File: src/rtl/alu_muldiv_seq.sv
// alu_muldiv_seq
// Multi-cycle sequencer for the RV32M multiply/divide group. A start pulse in
// IDLE latches op/operands; PREP takes magnitudes and loads the accumulator,
// CALC runs one shift-add (multiply) or restoring-divide step per cycle, FIX
// applies sign correction and the forced div-by-zero / overflow values, and
// DONE presents the registered result with a one-cycle done pulse.
//
// Ports:
//   clk    in   system clock, rising edge
//   rst    in   synchronous active-high reset
//   start  in   request, sampled only in IDLE
//   op     in   M-extension funct3 (MUL..REMU)
//   src_a  in   rs1 (multiplicand / dividend)
//   src_b  in   rs2 (multiplier / divisor)
//   kill   in   synchronous abort of an in-flight op
//   busy   out  high whenever the FSM is not IDLE
//   done   out  one-cycle result-valid pulse
//   result out  registered result, held until the next done
//
// Optional build macro: MULDIV_EARLY_OUT_EN -- divide-by-zero and signed
// overflow skip CALC (PREP -> FIX). Results are identical; only latency differs.
module alu_muldiv_seq #(
    parameter int WIDTH = 32
) (
    input  logic             clk,
    input  logic             rst,
    input  logic             start,
    input  logic [2:0]       op,
    input  logic [WIDTH-1:0] src_a,
    input  logic [WIDTH-1:0] src_b,
    input  logic             kill,
    output logic             busy,
    output logic             done,
    output logic [WIDTH-1:0] result
);
    localparam int CW = $clog2(WIDTH);

    localparam logic [2:0] OP_MUL    = 3'b000;
    localparam logic [2:0] OP_MULH   = 3'b001;
    localparam logic [2:0] OP_MULHSU = 3'b010;
    localparam logic [2:0] OP_DIV    = 3'b100;
    localparam logic [2:0] OP_REM    = 3'b110;

    typedef enum logic [2:0] {S_IDLE, S_PREP, S_CALC, S_FIX, S_DONE} state_t;

    state_t             state_q;
    logic [2:0]         op_q;
    logic [WIDTH-1:0]   a_q, b_q;
    logic [WIDTH-1:0]   opnd_q;      // multiplicand or divisor magnitude
    logic [2*WIDTH-1:0] acc_q;       // product, or remainder:quotient
    logic [CW-1:0]      cnt_q;
    logic               sign_a_q, sign_b_q, dz_q, ovf_q;
    logic               fix_stage_q; // FIX: 0 = sign correction, 1 = select/override
    logic               busy_q, done_q;
    logic [WIDTH-1:0]   result_q;

    logic               is_div;
    logic               sign_a_d, sign_b_d, dz_d, ovf_d;
    logic [WIDTH-1:0]   mag_a, mag_b;
    logic [WIDTH:0]     mul_sum, div_rem_sh, div_trial;
    logic [WIDTH-1:0]   rem_v, quo_v;
    logic [2*WIDTH-1:0] acc_calc_d, acc_fix_d;
    logic [WIDTH-1:0]   result_d;

    always_comb begin
        is_div   = op_q[2];
        sign_a_d = 1'b0;
        sign_b_d = 1'b0;
        case (op_q)
            OP_MULH, OP_DIV, OP_REM: begin
                sign_a_d = a_q[WIDTH-1];
                sign_b_d = b_q[WIDTH-1];
            end
            OP_MULHSU: sign_a_d = a_q[WIDTH-1];
            default: ;
        endcase
        mag_a = sign_a_d ? -a_q : a_q;
        mag_b = sign_b_d ? -b_q : b_q;
        dz_d  = is_div && (b_q == '0);
        ovf_d = is_div && !op_q[0] && (a_q == {1'b1, {(WIDTH-1){1'b0}}}) && (b_q == '1);

        // Multiply step: conditional add into upper half, shift right keeping carry.
        mul_sum = {1'b0, acc_q[2*WIDTH-1:WIDTH]} + (acc_q[0] ? {1'b0, opnd_q} : {(WIDTH+1){1'b0}});
        // Divide step: the shifted remainder needs WIDTH+1 bits before the trial subtract.
        div_rem_sh = acc_q[2*WIDTH-1:WIDTH-1];
        div_trial  = div_rem_sh - {1'b0, opnd_q};
        if (is_div) begin
            if (div_trial[WIDTH])
                acc_calc_d = {div_rem_sh[WIDTH-1:0], acc_q[WIDTH-2:0], 1'b0};
            else
                acc_calc_d = {div_trial[WIDTH-1:0], acc_q[WIDTH-2:0], 1'b1};
        end else begin
            acc_calc_d = {mul_sum, acc_q[WIDTH-1:1]};
        end

        // Sign correction: product/quotient by sign_a^sign_b, remainder follows dividend.
        rem_v = acc_q[2*WIDTH-1:WIDTH];
        quo_v = acc_q[WIDTH-1:0];
        if (is_div)
            acc_fix_d = {(sign_a_q ? -rem_v : rem_v), ((sign_a_q ^ sign_b_q) ? -quo_v : quo_v)};
        else
            acc_fix_d = (sign_a_q ^ sign_b_q) ? -acc_q : acc_q;

        // Result select; op_q[1] distinguishes REM/REMU from DIV/DIVU.
        if (is_div) begin
            result_d = op_q[1] ? acc_q[2*WIDTH-1:WIDTH] : acc_q[WIDTH-1:0];
            if (dz_q)
                result_d = op_q[1] ? a_q : '1;
            else if (ovf_q)
                result_d = op_q[1] ? '0 : {1'b1, {(WIDTH-1){1'b0}}};
        end else begin
            result_d = (op_q == OP_MUL) ? acc_q[WIDTH-1:0] : acc_q[2*WIDTH-1:WIDTH];
        end
    end

    always_ff @(posedge clk) begin
        if (rst) begin
            state_q     <= S_IDLE;
            busy_q      <= 1'b0;
            done_q      <= 1'b0;
            result_q    <= '0;
            cnt_q       <= '0;
            fix_stage_q <= 1'b0;
            op_q        <= '0;
            a_q         <= '0;
            b_q         <= '0;
            opnd_q      <= '0;
            acc_q       <= '0;
            sign_a_q    <= 1'b0;
            sign_b_q    <= 1'b0;
            dz_q        <= 1'b0;
            ovf_q       <= 1'b0;
        end else if (kill && state_q != S_IDLE) begin
            state_q <= S_IDLE;
            busy_q  <= 1'b0;
            done_q  <= 1'b0;
        end else begin
            case (state_q)
                S_IDLE: begin
                    done_q <= 1'b0;
                    if (start && !kill) begin
                        op_q    <= op;
                        a_q     <= src_a;
                        b_q     <= src_b;
                        busy_q  <= 1'b1;
                        state_q <= S_PREP;
                    end
                end
                S_PREP: begin
                    sign_a_q    <= sign_a_d;
                    sign_b_q    <= sign_b_d;
                    dz_q        <= dz_d;
                    ovf_q       <= ovf_d;
                    opnd_q      <= is_div ? mag_b : mag_a;
                    acc_q       <= {{WIDTH{1'b0}}, (is_div ? mag_a : mag_b)};
                    cnt_q       <= CW'(WIDTH - 1);
                    fix_stage_q <= 1'b0;
`ifdef MULDIV_EARLY_OUT_EN
                    state_q     <= (dz_d || ovf_d) ? S_FIX : S_CALC;
`else
                    state_q     <= S_CALC;
`endif
                end
                S_CALC: begin
                    acc_q <= acc_calc_d;
                    if (cnt_q == '0)
                        state_q <= S_FIX;
                    else
                        cnt_q <= cnt_q - 1'b1;
                end
                S_FIX: begin
                    if (!fix_stage_q) begin
                        acc_q       <= acc_fix_d;
                        fix_stage_q <= 1'b1;
                    end else begin
                        result_q <= result_d;
                        done_q   <= 1'b1;
                        state_q  <= S_DONE;
                    end
                end
                S_DONE: begin
                    done_q  <= 1'b0;
                    busy_q  <= 1'b0;
                    state_q <= S_IDLE;
                end
                default: begin
                    state_q <= S_IDLE;
                    busy_q  <= 1'b0;
                    done_q  <= 1'b0;
                end
            endcase
        end
    end

    assign busy   = busy_q;
    assign done   = done_q;
    assign result = result_q;
endmodule

File: config.mk
export PLATFORM = asap7
export DESIGN_NAME = alu_muldiv_seq
export DESIGN_NICKNAME = d
export VERILOG_FILES = /design/src/rtl/alu_muldiv_seq.sv
export SDC_FILE = /design/constraint.sdc
export NUM_CORES = 1
export LEC_CHECK = 0
export BUFFER_PORTS_ARGS = -buffer_cell BUFx2_ASAP7_75t_R
export CAP_MARGIN = 10
export CORE_ASPECT_RATIO = 0.9
export CORE_MARGIN = 1.2
export CORE_UTILIZATION = 55
export CORNER = TC
export DETAILED_ROUTE_END_ITERATION = 12
export PLACE_DENSITY = 0.8
export SYNTH_ARGS = -nofsm -noshare
export SYNTH_HDL_FRONTEND = slang
export SYNTH_SLANG_ARGS = --single-unit
File: constraint.sdc
# times in ps, capacitances in fF
create_clock -name clk -period 1860 [get_ports clk]
set_input_delay 93 -clock clk [delete_from_list [all_inputs] [get_ports clk]]
set_output_delay 93 -clock clk [all_outputs]
set_load 0.5 [all_outputs]
==> flow_metrics.env, run 1 <==
export IMPL_clock_sinks=210
export IMPL_setup_violations=0
export IMPL_synth_seq_cells=210
export IMPL_vias=27300
export IMPL_synth_nets=2841
export IMPL_postCtsSetupRepairBufs=0
export IMPL_syn_area_per_cell_um2=0.118
export IMPL_dieWidth_um=28.1
export IMPL_max_freq_mhz=1460
export IMPL_grt_pass1_wl_um=13500
export IMPL_tightest_slew_ps=278
export IMPL_syn_to_final_growth_pct=0.334
export IMPL_grtUsageTotal_pct=14.6
export IMPL_critPathKind="register to register"
export IMPL_io_buffers=104
export IMPL_fin_setup_tns_ps=0
export IMPL_maxCapViolCount=0
export IMPL_endpoint_kind="register"
export IMPL_fin_crit_sh_pct=36.7
export IMPL_grt_max_degree=124
export IMPL_drt_iter0_drc=810
export IMPL_synth_top_area_share_pct=18.7
export IMPL_stdcell_area_um2=329
export IMPL_clk_pin_slew_ps=18
export IMPL_rsz0062_at_grt="false"
export IMPL_drc=0
export IMPL_synth_seq_area_share_pct=18.7
export IMPL_place_area_um2=323
export IMPL_finalWeightedCongestion=0.661
export IMPL_instances_no_fill=2856
export IMPL_hpwl_um=6540
export IMPL_rr_startpoint="acc_q[0]"
export IMPL_syn_inst=2768
export IMPL_start_kind="register"
export IMPL_dr_wl_m3_um=4320
export IMPL_dpl_cell_count=2832
export IMPL_hold_buffers=0
export IMPL_leakage_nw=317
export IMPL_slew_violations=0
export IMPL_finalClockSkew_ps=11.1
export IMPL_r2r_end="acc_q[60]"
export IMPL_power_density_nw_per_um2=1390
export IMPL_insertion_delay_ps=88
export IMPL_r2r_cells=11
export IMPL_ctsHtreeMaxLevel=1
export IMPL_grt_pass1_vias=23800
export IMPL_drive_above_1_share_pct=42.4
export IMPL_total_power_uw=457
export IMPL_cts_resized=0
export IMPL_wl_per_cell_um=3.19
export IMPL_async_flop_share_pct=0
export IMPL_peakVddDrop_mv=0.751
export IMPL_m4_length_um=1620
export IMPL_hold_viol=0
export IMPL_crit_arrival_ps=754
export IMPL_ys_warn_count=1
export IMPL_ys_top_cells_by_area="DFFHQNx1, XNOR2x2, OA211x2"
export IMPL_critPathRequiredTime_ps=1931
export IMPL_detail_route_wirelength_um=9120
export IMPL_synth_top_area_cell="DFFHQNx1"
export IMPL_status="completed"
export IMPL_die_y_um=25.6
export IMPL_synth_distinct_cells=50
export IMPL_crit_start="acc_q[0]"
export IMPL_synth_ff_type="DFFHQNx1"
export IMPL_via_per_inst=9.55
export IMPL_critPathMaxFanout=44
export IMPL_final_nets=2708
export IMPL_diodes=0
export IMPL_io_pins=105
export IMPL_grt_overflow=0
export IMPL_dieArea_um2=719
export IMPL_crit_end="acc_q[60]"
export IMPL_root_buffer="BUFx8"
export IMPL_cts_tree="built"
export IMPL_period_needed_ps=683
export IMPL_syn_area_um2=328
export IMPL_reg2reg_slack_ps=1177
export IMPL_clockBufferDepth=3
export IMPL_routedLengthm2_um=2880
export IMPL_ant_nets=0
export IMPL_slew_headroom_pct=13.2
export IMPL_rows=85
export IMPL_start_util_pct=55.6
export IMPL_min_path_type="input port to register"
export IMPL_drtPass1Iterations=7
export IMPL_cts_buffers=14
export IMPL_core_area_um2=589
[cell families (layout without fill, tap and decap cells)]
logic type	count (synthesis)	after routing	synth area share, %
AOI/OAI and AO/OA	940	940	34.0
xor gates and xnor gates	226	226	11.1
adders and majority gates	34	34	1.41
buffers and inverters	423	298	8.33
DFF	210	210	18.7
and+or+nand+nor	935	935	26.5
[sequential cells by signal (all words and copies together), names as in the netlist]
register and count:
op_q 3, sign_a_q 1, fix_stage_q 1, ovf_q 1
done 1, sign_b_q 1, a_q 32, dz_q 1
busy 1, opnd_q 32, result 32, b_q 32
state_q 3, acc_q 64, cnt_q 5
[critical path, cell delays in order, from the launching register on]
cell and delay (ps):
DFFHQNx3 128, BUFx3 77, INVx1 119, OAI21x1 53, OA21x2 33, OA211x2 41
OR5x1 49, AND3x1 33, OA21x2 32, XNOR2x2 28, AO32x1 24, OA21x2 22
[power breakdown]
part           switching, mW  leakage (nW)  internal [mW]
registers             0.0181          46.9          0.142
logic                 0.0878           261         0.0916
clock network         0.0534          8.93         0.0635
[routing by layer]
layer	vias up	global-route usage, %	share of wire (%)
M7	-	0	0.011
M6	2	0.180	0.18
M5	16	2.70	3.0
M4	342	5.87	18
M3	2748	29.3	47
M2	14400	32.9	32
M1	9719	-	-
[synthesized netlist by cell type (2+ instances only)]
| cell type | number |
|---|---|
| MAJx2 | 32 |
| BUFx6f | 4 |
| AO22x1 | 21 |
| AO222x2 | 5 |
| OA222x2 | 39 |
| AO211x2 | 11 |
| AO31x2 | 8 |
| OAI22x1 | 13 |
| NAND3x1 | 8 |
| AO33x2 | 6 |
| AOI22x1 | 4 |
| XOR2x2 | 44 |
| AO221x1 | 34 |
| AO21x1 | 239 |
| OA31x2 | 15 |
| INVx1 | 145 |
| XNOR2x2 | 179 |
| AO32x1 | 23 |
| OAI21x1 | 46 |
| OR5x1 | 16 |
| AND2x2 | 177 |
| XNOR2x1 | 3 |
| AOI221x1 | 7 |
| AND3x1 | 119 |
| AND4x2 | 3 |
| OA21x2 | 144 |
| OR4x1 | 50 |
| BUFx2 | 254 |
| OR2x2 | 79 |
| NOR3x1 | 17 |
| AND5x2 | 2 |
| NAND2x1 | 221 |
| NOR2x1 | 85 |
| FAx1 | 2 |
| OR3x1 | 91 |
| BUFx4f | 3 |
| OA22x2 | 7 |
| AOI211x1 | 28 |
| BUFx3 | 17 |
| AND4x1 | 48 |
| DFFHQNx1 | 210 |
| OA211x2 | 206 |
| AND5x1 | 15 |
| AOI21x1 | 82 |
[area by class of cell]
type	count	area, µm²
clock inverters	2	0.248
fillers	3015	260
flip-flops and latches	210	61.3
multi-input cells	2135	239
clock buffers	22	5.60
repair buffers	129	9.83
well taps	213	6.21
inverters	145	6.42
[worst min-delay path by stage]
stage | endpoint | cells past startpoint | from | slack, ps
2_1_floorplan | cnt_q[4] | 2 | cnt_q[4] | 64
3_3_place_gp | cnt_q[4] | 2 | cnt_q[4] | 65
3_5_place_dp | cnt_q[4] | 2 | cnt_q[4] | 67
4_1_cts | op_q[2] | 2 | op[2] | 34
5_1_grt | a_q[23] | 2 | src_a[23] | 33
6_report | a_q[23] | 2 | src_a[23] | 37
[through the flow]
step | utilization [%] | worst slack (ps) | hold slack, ps
after floorplan | - | 1217 | 64.2
after global placement | 54.8 | 1221 | 65.4
after detailed placement | 54.8 | 1212 | 66.8
after CTS | 55.8 | 1213 | 34.0
after global routing | 55.8 | 1180 | 33.1
final | 55.8 | 1177 | 37.4
[cells in the final DEF (no fill, tap or decap), types with 16 or more instances in the layout]
cell type and count:
OA222x2 39, AND3x1 119, OA21x2 144, NAND2x1 221
NOR3x1 17, NOR2x1 85, MAJx2 32, OA211x2 206
XOR2x2 44, OR5x1 16, OAI21x1 46, OR2x2 79
AO22x1 21, INVx1 143, DFFHQNx1 207, BUFx2 106
AND4x1 48, AO21x1 239, OR3x1 91, AOI211x1 28
XNOR2x2 179, AND2x2 177, AOI21x1 82, AO221x1 34
OR4x1 50, AO32x1 23, BUFx3 24
Power figures use the tool's default switching activity.
==> run 2: changes to the inputs <==
Settings changed: PLACE_DENSITY 0.8 to 0.83.
Clock period 1860 ps to 600 ps, I/O delays scaled along.
==> run 2 against run 1 <==
  * Die area unchanged
  * Critical path depth down 1
  * Combinational power grew to 3.3 times the previous value
  * Design area increased by 4.8%
  * First-iteration DRC count up 7.5%
  * Sequential share of layout area shrank 0.85 points
  * Largest cell class unchanged
==> flow_metrics.env, run 2 (synthesis gave the netlist of run 1 again) <==
export IMPL_status="completed"
export IMPL_grtUsageTotal_pct=15.0
export IMPL_layout_commonest_cell="BUFx2"
export IMPL_core_area_um2=589
export IMPL_endpoint_kind="register"
export IMPL_crit_arrival_ps=637
export IMPL_drtPass1Iterations=4
export IMPL_finalClockSkew_ps=9.27
export IMPL_hold_viol=0
export IMPL_cp_slowest_cell="DFFHQNx3"
export IMPL_period_needed_ps=560
export IMPL_grt_max_degree=190
export IMPL_setup_violations=0
export IMPL_detail_route_wirelength_um=9410
export IMPL_ant_nets=0
export IMPL_drt_iter0_drc=871
export IMPL_min_path_type="input port to register"
export IMPL_dieWidth_um=28.1
export IMPL_fin_setup_tns_ps=0
export IMPL_io_pins=105
export IMPL_insertion_delay_ps=88
export IMPL_syn_to_final_growth_pct=5.12
export IMPL_start_util_pct=55.6
export IMPL_slew_violations=0
export IMPL_grt_pass1_wl_um=13800
export IMPL_critical_path_most_common_cell="OR4x1"
export IMPL_cpPeakStageDelay_ps=93
export IMPL_largest_register_ffs=64
export IMPL_critPathTopFamily="simple AND/OR/NAND/NOR gates"
export IMPL_most_common_layout_cells="BUFx2, AO21x1, NAND2x1"
export IMPL_hpwl_um=6640
export IMPL_fin_crit_sh_pct=93.3
export IMPL_vias=28500
export IMPL_max_freq_mhz=1790
export IMPL_routedLengthm2_um=2830
export IMPL_cts_resized=0
export IMPL_drive_above_1_share_pct=46.3
export IMPL_wl_per_cell_um=3.09
export IMPL_postLayoutCoreUtil_pct=58.5
export IMPL_rsz0062_at_grt="false"
export IMPL_grt_overflow=0
export IMPL_io_buffers=104
export IMPL_grt_pass1_vias=24500
export IMPL_slew_headroom_pct=18.4
export IMPL_rows=85
export IMPL_place_area_um2=328
export IMPL_clk_pin_slew_ps=20
export IMPL_peakVddDrop_mv=2.07
export IMPL_path_buf_inv=1
export IMPL_worstPathCellList="BUFx6f -> OR4x1 -> AND3x1 -> OR4x1 -> AO21x1 -> OA211x2 -> OR4x1 -> AO21x1 -> AO211x2 -> OA211x2"
export IMPL_maxCapViolCount=0
export IMPL_leakage_nw=339
export IMPL_power_density_nw_per_um2=4160
export IMPL_via_per_inst=9.37
export IMPL_cts_buffers=14
export IMPL_critPathRequiredTime_ps=677
export IMPL_dr_wl_m3_um=4450
export IMPL_regMostFlops="acc_q"
export IMPL_total_power_mw=1.43
export IMPL_dieArea_um2=719
export IMPL_m4_length_um=1800
export IMPL_dp_slack_ps=72.7
export IMPL_drc=0
export IMPL_final_nets=2897
export IMPL_root_buffer="BUFx8"
export IMPL_start_kind="register"
export IMPL_ctsHtreeMaxLevel=1
export IMPL_setup_ws_ps=40.1
export IMPL_clock_sinks=210
export IMPL_cts_tree="built"
export IMPL_finalWeightedCongestion=0.661
export IMPL_fill_cells=2868
export IMPL_critPathKind="register to register"
export IMPL_critPathMaxFanout=61
export IMPL_tightest_slew_ps=261
export IMPL_die_y_um=25.6
export IMPL_stdcell_area_um2=344
export IMPL_diodes=0
export IMPL_clockBufferDepth=3
==> run 2: changes by cell type in the layout (fill, tap and decap cells not counted), sizes merged <==
cell | previous run | this run
INV | 147 | 150
BUF | 151 | 337
==> run 2: tightest hold or removal path, cell delays in order <==
cell and delay, ps:
BUFx2 15, BUFx2 17, BUFx2 17, OA211x2 30
==> run 2: path summary, 6_finish.rpt <==
check / startpoint / to / slack (ps) / cells past startpoint
setup / recovery: acc_q[0] / acc_q[61] / 40 / 10
hold / removal: src_b[17] / b_q[17] / 6 / 4
setup reg to reg: acc_q[0] / acc_q[61] / 40 / 10
hold reg to reg: opnd_q[7] / opnd_q[7] / 59 / 1
==> run 2: metrics by stage <==
stage	hold WS, ps	std cells
after floorplan	47.4	2768
after global placement	59.0	2882
after detailed placement	58.9	2882
after CTS	4.97	3043
after global routing	3.42	3045
final	6.37	3045
==> run 2: what timing repair did <==
| action | in CTS | in global routing |
|---|---|---|
| hold endpoints to repair | 72 | 0 |
| setup buffers | 0 | 0 |
| hold buffers | 137 | 0 |
==> run 2: layout make-up <==
cell class | count | area [µm²] | share of cell area, %
Multi-Input combinational cell | 2135 | 239 | 69.4
Clock inverter | 5 | 0.554 | 0.161
Clock buffer | 19 | 5.16 | 1.50
Sequential cell | 210 | 61.3 | 17.8
Timing Repair Buffer | 318 | 25.6 | 7.45
Inverter | 145 | 6.42 | 1.86
Tap cell | 213 | 6.21 | 1.80
==> run 2: power by group <==
part	switching, mW	internal (mW)	total, mW
logic	0.296	0.301	0.597
registers	0.0398	0.441	0.481
clock network	0.169	0.186	0.355
total	0.505	0.928	1.43
==> run 2: routing by layer <==
metal / GRT usage, % / part of all wire (%)
M2: 33.1 / 30
M3: 30.1 / 47
M4: 6.67 / 19
M5: 2.72 / 3.1
M6: 0.266 / 0.29
M7: 0.0786 / 0.053
==> run 3: changes to the inputs <==
Settings changed: ABC_AREA set to 1.
==> run 3 against run 2 <==
  * The flow now finishes with violations (max-slew violations)
  * Final cell count is 14% higher
  * Via count grew 2.2%
  * Critical path type unchanged
  * Core utilization up 0.082 points
  * Largest cell class unchanged
  * Sequential share of layout area fell by 0.83 points
  * Die area is 4.3% higher
  * Largest power group unchanged
==> flow_metrics.env, run 3 <==
export IMPL_status="finished with violations"
export IMPL_violations="max-slew violations"
export IMPL_regMostFlops="acc_q"
export IMPL_synth_ff_type="DFFHQNx1"
export IMPL_syn_area_um2=343
export IMPL_async_flop_share_pct=0
export IMPL_postCtsSetupRepairBufs=0
export IMPL_slew_headroom_pct=-0.256
export IMPL_reg2reg_slack_ps=85
export IMPL_clkPwrFrac_pct=6.9
export IMPL_rsz0062_at_grt="false"
export IMPL_syn_area_per_cell_um2=0.110
export IMPL_seq_power_share_pct=16.5
export IMPL_fin_setup_tns_ps=0
export IMPL_fill_cells=3207
export IMPL_critPathRequiredTime_ps=665
export IMPL_synth_nets=3204
export IMPL_via_per_inst=8.37
export IMPL_ant_nets=0
export IMPL_largest_register_ffs=64
export IMPL_yosys_top_cells_count="INVx1, NAND2x1, NOR2x1"
export IMPL_hold_buffers=156
export IMPL_clk_pin_slew_ps=21
export IMPL_critPathKind="register to register"
export IMPL_grt_overflow=0
export IMPL_grtUsageTotal_pct=15.6
export IMPL_maxCapViolCount=0
export IMPL_max_freq_mhz=1940
export IMPL_most_common_layout_cells="INVx1, NAND2x1, NOR2x1"
export IMPL_synth_seq_area_share_pct=17.8
export IMPL_place_area_um2=343
export IMPL_cts_resized=0
export IMPL_pwr_share_comb_pct=76.5
export IMPL_drt_iter0_drc=638
export IMPL_hpwl_um=7740
export IMPL_synth_distinct_cells=48
export IMPL_die_y_um=26.1
export IMPL_crit_arrival_ps=580
export IMPL_wl_per_cell_um=2.92
export IMPL_critPathMaxFanout=27
export IMPL_start_util_pct=55.7
export IMPL_core_area_um2=616
export IMPL_finalClockSkew_ps=10.3
export IMPL_drc=0
export IMPL_finalWeightedCongestion=0.690
export IMPL_yosysMostFrequentCell="INVx1"
export IMPL_cp_slowest_cell="DFFHQNx3"
export IMPL_drtPass1Iterations=4
export IMPL_grt_pass1_wl_um=14600
export IMPL_setup_violations=0
export IMPL_start_kind="register"
export IMPL_cpPeakStageDelay_ps=95
export IMPL_syn_to_final_growth_pct=5.23
export IMPL_cts_tree="built"
export IMPL_insertion_delay_ps=88
export IMPL_cts_buffers=14
export IMPL_rows=87
export IMPL_stdcell_area_um2=361
export IMPL_ctsHtreeMaxLevel=1
export IMPL_dieWidth_um=28.7
export IMPL_grt_pass1_vias=25200
export IMPL_vias=29200
export IMPL_tightest_slew_ps=321
export IMPL_peakVddDrop_mv=9.30
export IMPL_fin_crit_sh_pct=85.9
export IMPL_p_int_mw=2.20
export IMPL_dieArea_um2=750
export IMPL_slew_violations=5
export IMPL_root_buffer="BUFx8"
export IMPL_syn_inst=3131
export IMPL_sw_frac_of_total_pct=56.1
export IMPL_hold_viol=0
export IMPL_p_sw_mw=2.80
export IMPL_ys_warn_count=1
export IMPL_synth_seq_cells=210
export IMPL_clock_sinks=210
export IMPL_synth_top_area_cell="DFFHQNx1"
export IMPL_endpoint_kind="register"
export IMPL_ys_top_cells_by_area="DFFHQNx1, NAND2x1, AOI21x1"
export IMPL_power_density_nw_per_um2=13900
export IMPL_detail_route_wirelength_um=10200
export IMPL_io_pins=105
export IMPL_period_needed_ps=515
export IMPL_diodes=0
export IMPL_min_path_type="input port to register"
export IMPL_synth_top_area_share_pct=17.8
export IMPL_drive_above_1_share_pct=29.6
export IMPL_worstPathCellList="INVx4 -> OA21x2 -> INVx1 -> NAND2x1 -> NOR2x1 -> BUFx3 -> INVx1 -> NOR2x1 -> AO21x1 -> OR2x2 -> NAND2x1 -> OAI21x1 -> OAI22x1"
export IMPL_grt_max_degree=143
export IMPL_leakage_nw=328
export IMPL_final_nets=3332
export IMPL_clockBufferDepth=3
export IMPL_layout_commonest_cell="INVx1"
export IMPL_io_buffers=104
## run 3: cell types whose count changed in the layout (fill, tap and decap cells not counted), moves of 55 or more
cell / before / now
AND2x2: 177 / 84
AOI21x1: 82 / 247
INVx1: 143 / 371
NAND2x1: 221 / 370
NOR2x1: 85 / 308
OA211x2: 206 / 58
OA21x2: 144 / 265
OAI21x1: 46 / 224
OR2x2: 79 / 9
XNOR2x2: 179 / 20
XOR2x2: 44 / 99
## run 3: layer usage
metal  global-route usage, %  up-vias  routed length, µm
M1                         -    10700                  -
M2                      34.1    15400               3090
M3                      30.9     2827               4750
M4                      8.24      305               2000
M5                      2.97       16                323
M6                         0        0                 27
M7                         0        -                  0
## run 3: final timing paths
check	endpoint	cells past startpoint	startpoint
max reg2reg	opnd_q[20]	13	op_q[2]
max	opnd_q[20]	13	op_q[2]
min	a_q[15]	4	src_a[15]
min reg2reg	sign_b_q	1	sign_b_q
## run 3: critical path, delay by kind of cell (launching register included)
kind                   cells  cell delay [ps]
buffers and inverters      4              164
and+or+nand+nor            5              127
AOI/OAI and AO/OA          4               98
DFF                        1               95
## run 3: layout make-up
cell class,count,area [µm²],share of cell area (%)
clock buffer,21,5.25,1.45
tap,218,6.36,1.76
inverter,403,18.2,5.04
timing repair buffer,314,23.9,6.63
multi-input combinational,2316,246,68.0
clock inverter,2,0.423,0.117
sequential,210,61.3,17.0
## run 3: cell families after synthesis
kind of cell	count (synthesis)	synth area share, %
buffers and inverters	605	10.6
xor gates and xnor gates	128	6.02
and+or+nand+nor	1038	28.5
adders and majority gates	3	0.157
AOI/OAI and AO/OA	1147	36.9
DFF	210	17.8
## run 3: metrics by stage
stage | util, % | setup slack, ps | power [mW] | std cells | hold WS, ps
finish | 58.6 | 84.8 | 5.00 | 3484 | 2.26
global route | 58.6 | 72.1 | 5.11 | 3484 | 0.260
CTS | 58.4 | 97.4 | 4.91 | 3468 | 0.0216
detailed placement | 55.6 | 99.4 | 4.55 | 3289 | 57.4
global placement | 55.6 | 104 | 4.52 | 3289 | 57.4
floorplan | - | 177 | 4.24 | 3131 | 40.8
## run 3: power groups by stage
| stage | combinational, mW | sequential [mW] | clock [mW] |
|---|---|---|---|
| after floorplan | 3.54 | 0.706 | 0 |
| after global placement | 3.69 | 0.833 | 0 |
| after detailed placement | 3.71 | 0.834 | 0 |
| after CTS | 3.75 | 0.820 | 0.340 |
| after global routing | 3.93 | 0.831 | 0.352 |
| final | 3.83 | 0.828 | 0.347 |
